$ cat src/rtl/usb_rx_pkg.sv
// usb_rx_pkg: shared state encoding and constants for the USB receive control unit
package usb_rx_pkg;
  typedef enum logic [3:0] {
    IDLE, RCV_SYNC, CHK_SYNC, RCV_PID, CHK_PID,
    RCV_DATA, STORE, EOP_WAIT, ERR_WAIT, EIDLE
  } rcu_state_t;
  localparam logic [7:0] SYNC_BYTE = 8'h80;
  localparam int DEFAULT_MAX_BYTES = 64;
  // A PID byte carries its nibble and the nibble's complement
  function automatic logic pid_ok(input logic [7:0] b);
    return b[7:4] == ~b[3:0];
  endfunction
endpackage

$ cat src/rtl/usb_rx_rcu_if.sv
// usb_rx_rcu_if: bit-timer/edge-detector strobes in, FIFO and status outputs back
interface usb_rx_rcu_if;
  logic       d_edge;
  logic       eop;
  logic       shift_enable;
  logic       byte_received;
  logic [7:0] rcv_data;
  logic       rcving;
  logic       w_enable;
  logic       r_error;
  logic [3:0] pid;
  logic       pkt_done;
  logic [6:0] byte_count;
  modport master (
    output d_edge, eop, shift_enable, byte_received, rcv_data,
    input  rcving, w_enable, r_error, pid, pkt_done, byte_count
  );
  modport slave (
    input  d_edge, eop, shift_enable, byte_received, rcv_data,
    output rcving, w_enable, r_error, pid, pkt_done, byte_count
  );
endinterface

$ cat src/rtl/flex_counter.sv
// flex_counter: clearable up-counter that wraps to 1 after reaching rollover_val
module flex_counter #(
  parameter int NUM_CNT_BITS = 4
) (
  input  logic                    clk,
  input  logic                    rst,
  input  logic                    clear,
  input  logic                    count_enable,
  input  logic [NUM_CNT_BITS-1:0] rollover_val,
  output logic [NUM_CNT_BITS-1:0] count_out
);
  always_ff @(posedge clk or posedge rst)
    if (rst) count_out <= '0;
    else if (clear) count_out <= '0;
    else if (count_enable) count_out <= count_out == rollover_val ? NUM_CNT_BITS'(1) : count_out + NUM_CNT_BITS'(1);
endmodule

$ cat src/rtl/usb_rx_rcu.sv
// usb_rx_rcu: sequences SYNC/PID/data byte checks of a USB packet and raises FIFO writes and status
module usb_rx_rcu
  import usb_rx_pkg::*;
#(
  parameter int MAX_BYTES = DEFAULT_MAX_BYTES
) (
  input logic        clk,
  input logic        rst,
  usb_rx_rcu_if.slave bus
);
  localparam logic [6:0] MAX_CNT = 7'(MAX_BYTES);
  rcu_state_t state, next;
  logic [2:0] bit_cnt;
  logic [3:0] pid_q;
  logic [6:0] cnt;
  logic       done_q, eop_shift, to_sync, full, wen;
  assign eop_shift = bus.eop && bus.shift_enable;
  assign to_sync   = (state == IDLE || state == EIDLE) && bus.d_edge;
  assign full      = cnt == MAX_CNT;
  assign wen       = state == STORE && !full;
  always_ff @(posedge clk or posedge rst)
    if (rst) begin
      state   <= IDLE;
      bit_cnt <= '0;
      pid_q   <= '0;
      done_q  <= 1'b0;
    end else begin
      state   <= next;
      bit_cnt <= (to_sync || bus.byte_received) ? 3'd0 : bit_cnt + 3'(bus.shift_enable);
      pid_q   <= to_sync ? 4'h0 : (state == CHK_PID && next == RCV_DATA) ? bus.rcv_data[3:0] : pid_q;
      done_q  <= state == EOP_WAIT && bus.d_edge;
    end
  always_comb begin
    next = state;
    case (state)
      IDLE:     next = bus.d_edge ? RCV_SYNC : IDLE;
      RCV_SYNC: next = eop_shift ? ERR_WAIT : bus.byte_received ? CHK_SYNC : RCV_SYNC;
      CHK_SYNC: next = (!eop_shift && bus.rcv_data == SYNC_BYTE) ? RCV_PID : ERR_WAIT;
      RCV_PID:  next = eop_shift ? ERR_WAIT : bus.byte_received ? CHK_PID : RCV_PID;
      CHK_PID:  next = (!eop_shift && pid_ok(bus.rcv_data)) ? RCV_DATA : ERR_WAIT;
      RCV_DATA: next = bus.byte_received ? STORE : !eop_shift ? RCV_DATA : bit_cnt == 3'd0 ? EOP_WAIT : ERR_WAIT;
      STORE:    next = full ? ERR_WAIT : RCV_DATA;
      EOP_WAIT: next = bus.d_edge ? IDLE : EOP_WAIT;
      ERR_WAIT: next = (bus.d_edge && !bus.eop) ? EIDLE : ERR_WAIT;
      EIDLE:    next = bus.d_edge ? RCV_SYNC : EIDLE;
      default:  next = IDLE;
    endcase
  end
  // Counter only advances on a real write, so it holds at MAX_BYTES instead of wrapping
  flex_counter #(.NUM_CNT_BITS(7)) u_cnt (
    .clk(clk), .rst(rst), .clear(to_sync), .count_enable(wen),
    .rollover_val(MAX_CNT), .count_out(cnt)
  );
  assign bus.rcving     = state inside {RCV_SYNC, CHK_SYNC, RCV_PID, CHK_PID, RCV_DATA, STORE};
  assign bus.w_enable   = wen;
  assign bus.r_error    = state == ERR_WAIT || state == EIDLE;
  assign bus.pid        = pid_q;
  assign bus.pkt_done   = done_q;
  assign bus.byte_count = cnt;
endmodule

$ cat src/flat_wrapper.sv
// flat-port wrapper written by rule: the top's interface ports become plain ports
module usb_rx_rcu_flat import usb_rx_pkg::*;
#(
  parameter int MAX_BYTES = DEFAULT_MAX_BYTES
)
  (clk, rst, bus_d_edge, bus_eop, bus_shift_enable, bus_byte_received, bus_rcv_data, bus_rcving, bus_w_enable, bus_r_error, bus_pid, bus_pkt_done, bus_byte_count);
  usb_rx_rcu_if bus_i ();
  input logic clk;
  input logic rst;
  input wire logic [$bits(bus_i.d_edge)-1:0] bus_d_edge;
  input wire logic [$bits(bus_i.eop)-1:0] bus_eop;
  input wire logic [$bits(bus_i.shift_enable)-1:0] bus_shift_enable;
  input wire logic [$bits(bus_i.byte_received)-1:0] bus_byte_received;
  input wire logic [$bits(bus_i.rcv_data)-1:0] bus_rcv_data;
  output wire logic [$bits(bus_i.rcving)-1:0] bus_rcving;
  output wire logic [$bits(bus_i.w_enable)-1:0] bus_w_enable;
  output wire logic [$bits(bus_i.r_error)-1:0] bus_r_error;
  output wire logic [$bits(bus_i.pid)-1:0] bus_pid;
  output wire logic [$bits(bus_i.pkt_done)-1:0] bus_pkt_done;
  output wire logic [$bits(bus_i.byte_count)-1:0] bus_byte_count;
  assign bus_i.d_edge = bus_d_edge;
  assign bus_i.eop = bus_eop;
  assign bus_i.shift_enable = bus_shift_enable;
  assign bus_i.byte_received = bus_byte_received;
  assign bus_i.rcv_data = bus_rcv_data;
  assign bus_rcving = bus_i.rcving;
  assign bus_w_enable = bus_i.w_enable;
  assign bus_r_error = bus_i.r_error;
  assign bus_pid = bus_i.pid;
  assign bus_pkt_done = bus_i.pkt_done;
  assign bus_byte_count = bus_i.byte_count;
  usb_rx_rcu #(.MAX_BYTES(MAX_BYTES)) u_core (.clk(clk), .rst(rst), .bus(bus_i));
endmodule
$ cat config.mk
export PLATFORM = asap7
export DESIGN_NAME = usb_rx_rcu_flat
export DESIGN_NICKNAME = d
export VERILOG_FILES = /design/src/rtl/usb_rx_pkg.sv /design/src/rtl/usb_rx_rcu_if.sv /design/src/rtl/flex_counter.sv /design/src/rtl/usb_rx_rcu.sv /design/src/flat_wrapper.sv
export SDC_FILE = /design/constraint.sdc
export NUM_CORES = 1
export LEC_CHECK = 0
export BUFFER_PORTS_ARGS = -buffer_cell BUFx4_ASAP7_75t_R
export CAP_MARGIN = 20
export CORE_UTILIZATION = 30
export CORNER = BC
export CTS_CLUSTER_DIAMETER = 30
export CTS_CLUSTER_SIZE = 14
export DETAILED_ROUTE_END_ITERATION = 10
export SETUP_SLACK_MARGIN = 30.0
export SYNTH_ARGS = -nofsm -noshare
export SYNTH_HDL_FRONTEND = slang
export SYNTH_SLANG_ARGS = --single-unit
$ cat constraint.sdc
# times in ps, capacitances in fF
create_clock -name clk -period 230 [get_ports clk]
set_input_delay 46 -clock clk [delete_from_list [all_inputs] [get_ports clk]]
set_output_delay 46 -clock clk [all_outputs]
set_load 2 [all_outputs]
Word level (Yosys, flattened, before mapping)
Cells that the tools add are included.
- add/sub/neg operators: 2
- equal/unequal tests: 13
- muxes and demuxes: 21
- bitwise operators: 1
- reduce and logical (&&, ||, !) cells: 19
- operator list (kind ; number):
    $mux 4 ; 11
    $pmux 4 s10 ; 1
    $mux 7 ; 3
    $eq 4x3->1 const B ; 5
    $mux 3 ; 3
    $eq 4x2->1 const B ; 2
    $eq 4x4->1 const B ; 2
    $eq 8x8->1 const B ; 1
    $logic_and 1x1->1 ; 8
    $add 7x1->7 const B ; 1
    $eq 7x7->1 const B ; 1
    $reduce_bool 6->1 ; 1
    $eq 4x1->1 const B ; 1
    $eq 4x4->1 ; 1
    $logic_not 4->1 ; 1
    $not 4->4 ; 1
    $reduce_bool 2->1 ; 2
    $add 3x1->3 ; 1
    $logic_not 1->1 ; 3
    $logic_not 3->1 ; 1
    $logic_or 1x1->1 ; 3
    $mux 1 ; 2
    $mux 2 ; 1
- register bits: 19
- input port bits: 14
- output and inout bits: 15
- word-level logic and storage cells: 61

Longest topological paths before layout
- depth after elaboration: 9
- gate-level depth with buffers: 6

Cells and area by module
Synthesis repeated with hierarchy kept, for this count alone.
- cell total of the unflattened synthesis: 155
- area, all modules: 21.126 um2
- modules (own cells, without submodules) (module ; instances ; cells each ; area an instance (um2) ; seq. area each (um2)):
    usb_rx_rcu ; 1 ; 105 ; 13.836 ; 4.549
    flex_counter ; 1 ; 50 ; 7.290 ; 2.654

Least setup slack after synthesis
No wires, ideal clock.
- kind: register to register
- start: register u_core.state[0]
- end: register u_core.u_cnt.count_out[6]
- library setup time: 14.6 ps
- data arrival time: 172.4 ps
- data required time: 215.4 ps
- path slack: 43.0 ps
- cell stages (with the launch flop): 7
- clock period less this slack: 187.0 ps
- cell sequence: DFFASRHQNx1 -> BUFx3 -> INVx1 -> OR5x1 -> OR4x1 -> XNOR2x1 -> AND2x2
- longest elaborated chain between the ends: 4
- RTL lines (item ; line ; text):
    start: declaration ; usb_rx_rcu.sv:12 ; rcu_state_t state, next;
    start signal: assignment ; usb_rx_rcu.sv:28 ; state <= next;
    $eq 4x4->1 or $logic_not 4->1 (tied branches) ; usb_rx_rcu.sv:18 ; assign to_sync = (state == IDLE || state == EIDLE) && bus.d_edge;
    $logic_or 1x1->1 ; usb_rx_rcu.sv:18 ;
    $logic_and 1x1->1 ; usb_rx_rcu.sv:18 ;
    $mux 7 or $reduce_bool 2->1 (tied branches) ; - ;
    end signal: assignment ; flex_counter.sv:15 ; else if (count_enable) count_out <= count_out == rollover_val ? NUM_CNT_BITS'(1) : count_out + NUM_CNT_BITS'(1 ...
    end: declaration ; flex_counter.sv:10 ; output logic [NUM_CNT_BITS-1:0] count_out
Several ways; a longest one is shown, not always the timed one.
A chain may end at the register's enable or synchronous reset.

Worst setup path in the final report
- start: register u_core.u_cnt.count_out[4]
- end: output bus_w_enable
- longest elaborated chain between the ends: 3
- RTL lines (item ; line ; text):
    $eq 7x7->1 ; usb_rx_rcu.sv:19 ; assign full = cnt == MAX_CNT;
    $logic_not 1->1 ; usb_rx_rcu.sv:20 ; assign wen = state == STORE && !full;
    $logic_and 1x1->1 ; usb_rx_rcu.sv:20 ;
    end: declaration ; flat_wrapper.sv:16 ; output wire logic [$bits(bus_i.w_enable)-1:0] bus_w_enable;
No other way between the ends.

==> metrics.md <==
| Metric | Value |
|---|---|
| First-pass GRT wire length | `651 µm` |
| Ports | `29` |
| Status | `finished clean` |
| # clock sinks | `19` |
| RSZ-0062 raised after global routing | `yes` |
| Worst Setup Slack post-DPL | `~26 ps` |
| Sw frac | `40.9%` |
| WP data required | `roughly 180 ps` |
| Psw | `roughly 0.00019 W` |
| Die W | `9.77 µm` |
| Final net count | `217` |
| CTS tree | `done` |
| DR iter-0 viols | `34` |
| Worst path cell trace | `AND4x1 -> AND4x1 -> NOR2x1 -> BUFx4f` |
| R2r startpoint | `u_core.state[1]$_DFF_PP0_` |
| Routed M3 length | `between 150 and 200 µm` |
| Worst path max stage delay | `47 ps` |
| Asr flop ratio synth | `100%` |
| Setup crit start | `u_core.u_cnt.count_out[4]$_DFFE_PP0P_` |
| Initial Util | `between 30% and 40%` |
| Worst path slowest cell | `DFFASRHQNx1` |
| Comb power frac | `around 62%` |
| Port Buffers | `28` |
| Share of post-route cells with drive strength above 1 | `40.6%` |
| Pwr per Cell Area | `roughly 19000 nW/µm²` |
| Worst slew pin tran | `120 ps` |
| Design Power | `~0.00047 W` |
| Row count | `28` |
| Synth cell types | `28` |
| Vias | `1483` |
| Largest net degree at the start of global routing | `20` |
| Post-synthesis register bit count | `19` |
| Hold path startpoint | `bus_d_edge` |
| Post-Syn Area | `~18 µm²` |
| CP arrival | `about 160 ps` |
| Detailed-placement wirelength estimate | `~300 µm` |
| WL M4 | `31 µm` |
| RePlAce Congestion | `roughly 0.5` |
| Vias/cell | `roughly 5.7` |
| Post-synthesis average cell area | `~0.13 µm²` |
| Reg power frac | `a little under a quarter` |
| Clock transition at the registers of the reported paths | `29 ps` |
| Antenna-violating nets left | `0` |
| Critical path type | `reg2out` |
| Crit-path most repeated cell | `AND4x1` |
| Mapped Cells | `about 140` |
| WP buf/inv | `1` |
| Synth warn | `1` |
| Fin. max-slew vios | `0` |
| Final min period | `208 ps` |
| Worst path top cell family by delay | `simple AND/OR/NAND/NOR gates` |
| Final WS setup | `~22 ps` |
| Clock Tree Root | `BUFx2` |
| CP Max Fanout | `2` |
| Leakage power | `15.5 nW` |
| Full die area | `95.4 µm²` |
| Cts bufs inserted | `3` |
| Worst skew pair latency | `about 35 ps` |
| Worst min-delay path category | `in2reg` |
| DRC | `0` |
| Most frequent cells in the layout | `BUFx4, INVx1, BUFx3, DFFASRHQNx1, TIEHIx1` |
| Fin Setup TNS | `0 ps` |
| Global route overflow | `0` |
| Vias in the first global route | `around 1400` |
| Clock share of power | `13.8%` |
| Worst Skew | `roughly 3.4 ps` |
| CORE AREA | `around 58 µm²` |
| Int Pwr | `between 0.0002 and 0.0003 W` |
| Filler cell count | `between 300 and 400` |
| Synth Flop Type | `DFFASRHQNx1` |
| Area delta synth->final | `40.3%` |
| Final hold violation count | `0` |
| # diodes | `0` |
| Max_cap viols | `0` |
| Peak supply drop | `around 5 mV` |
| Leading cell type in the layout, fill and taps excluded | `BUFx4` |
| WL M2 | `164 µm` |
| Fmax | `4.81 GHz` |
| Tot GR Track Use | `between 5 and 6%` |
| DRT Pass-1 Iters | `2` |
| Critical Path End Type | `primary output` |
| WL final | `just under 400 µm` |
| Per-cell routed wire length | `about 1.5 µm` |
| Sequential element share of the synthesized area | `between 30% and 40%` |
| Fin crit share | `90.5%` |
| Max layer used | `M5` |
| Startpoint Class | `flip-flop` |
| H-Tree Level Count | `1` |
| Setup violations, final | `0` |
| Die H | `approximately 9.8 µm` |
| Max Buffers Root-to-Sink | `2` |
| Max_slew headroom | `a little over three fifths` |
| Cts hold-fix bufs | `0` |
## registers in the layout, indices dropped and copies added, names as in the netlist
| register | flops |
|---|---|
| u_core.state | 4 |
| u_core.u_cnt.count_out | 7 |
| u_core.bus.pid | 4 |
| u_core.bus.pkt_done | 1 |
| u_core.bit_cnt | 3 |
## cells by family after synthesis
| logic type | synth area share (%) |
|---|---|
| simple gates | 31.3 |
| buf+inv | 7.41 |
| compound gates | 13.2 |
| flops | 39.8 |
| xor+xnor | 8.05 |
| other cells | 0.242 |
## per-layer routing
layer  track usage, %  up-vias
M1                  -      588
M4               1.63       13
M3               10.2       72
M6                  0        0
M5               1.18        0
M7                  0        -
M2               12.1      810
## final timing paths
| check | slack, ps | cells past startpoint | endpoint |
|---|---|---|---|
| worst max-delay path | 22 | 4 | bus_w_enable |
| worst min-delay path | 25 | 2 | u_core.bus.pkt_done$_DFF_PP0_ |
| worst max register to register | 32 | 6 | u_core.bit_cnt[1]$_DFF_PP0_ |
| worst min register to register | 51 | 2 | u_core.u_cnt.count_out[2]$_DFFE_PP0P_ |
| max in group asynchronous | 168 | 2 | u_core.bit_cnt[0]$_DFF_PP0_ |
| min in group asynchronous | 41 | 2 | u_core.u_cnt.count_out[4]$_DFFE_PP0P_ |
## area by class of cell
| type | instances | area, µm² | share of cell area, % |
|---|---|---|---|
| clock buffers | 3 | 0.219 | 0.861 |
| clock inverters | 1 | 0.0875 | 0.344 |
| inverters | 22 | 0.991 | 3.90 |
| multi-input cells | 90 | 9.70 | 38.2 |
| flip-flops and latches | 19 | 7.20 | 28.4 |
| well taps | 56 | 1.63 | 6.43 |
| tie cells | 19 | 0.831 | 3.27 |
| repair buffers | 48 | 4.74 | 18.7 |
## Yosys cell counts (2+ instances only)
cell | count | area share (%)
XNOR2x2 | 3 | 2.7
AND3x1 | 11 | 5.3
OAI21x1 | 4 | 2.6
OR4x1 | 5 | 2.8
NAND2x1 | 7 | 3.4
BUFx2 | 4 | 1.6
XOR2x2 | 5 | 4.4
OA21x2 | 4 | 2.3
DFFASRHQNx1 | 19 | 40
OR3x1 | 6 | 2.9
OR5x1 | 3 | 1.9
NOR2x1 | 2 | 0.97
AND4x1 | 9 | 5.1
AND2x2 | 10 | 4.8
AO21x1 | 8 | 3.9
INVx1 | 22 | 5.3
AND5x1 | 3 | 1.9
OA211x2 | 2 | 1.3
## stage by stage
step                      hold WS, ps  cells  utilization (%)  cell area (µm²)
after global routing             23.9    258             43.5             25.4
after global placement           51.5    237             39.9             23.3
after detailed placement         52.5    237             39.9             23.3
after CTS                        24.8    254             42.4             24.8
after floorplan                  46.0    155                -             18.9
final                            24.9    258             43.5             25.4
## power groups by stage
stage / Combinational [W] / Clock, W / Sequential, W
detailed placement: 0.000219 / 0 / 0.000131
global placement: 0.000220 / 0 / 0.000129
floorplan: 0.000193 / 0 / 0.000111
CTS: 0.000267 / 0.0000659 / 0.000114
global route: 0.000305 / 0.0000690 / 0.000115
finish: 0.000293 / 0.0000650 / 0.000113
## worst reg2reg max path: stages (launching register included)
cell	delay, ps
DFFASRHQNx1	55
BUFx6f	20
BUFx3	16
INVx1	11
OR4x1	39
AND2x2	26
AND3x1	17
## repair_timing
| action | CTS | global route |
|---|---|---|
| setup buffers | 13 | 4 |
| gates resized for setup | 3 | 7 |
| pin swaps | 2 | 4 |
| setup endpoints to repair | 6 | 4 |
(Power assumes the default switching activity.)
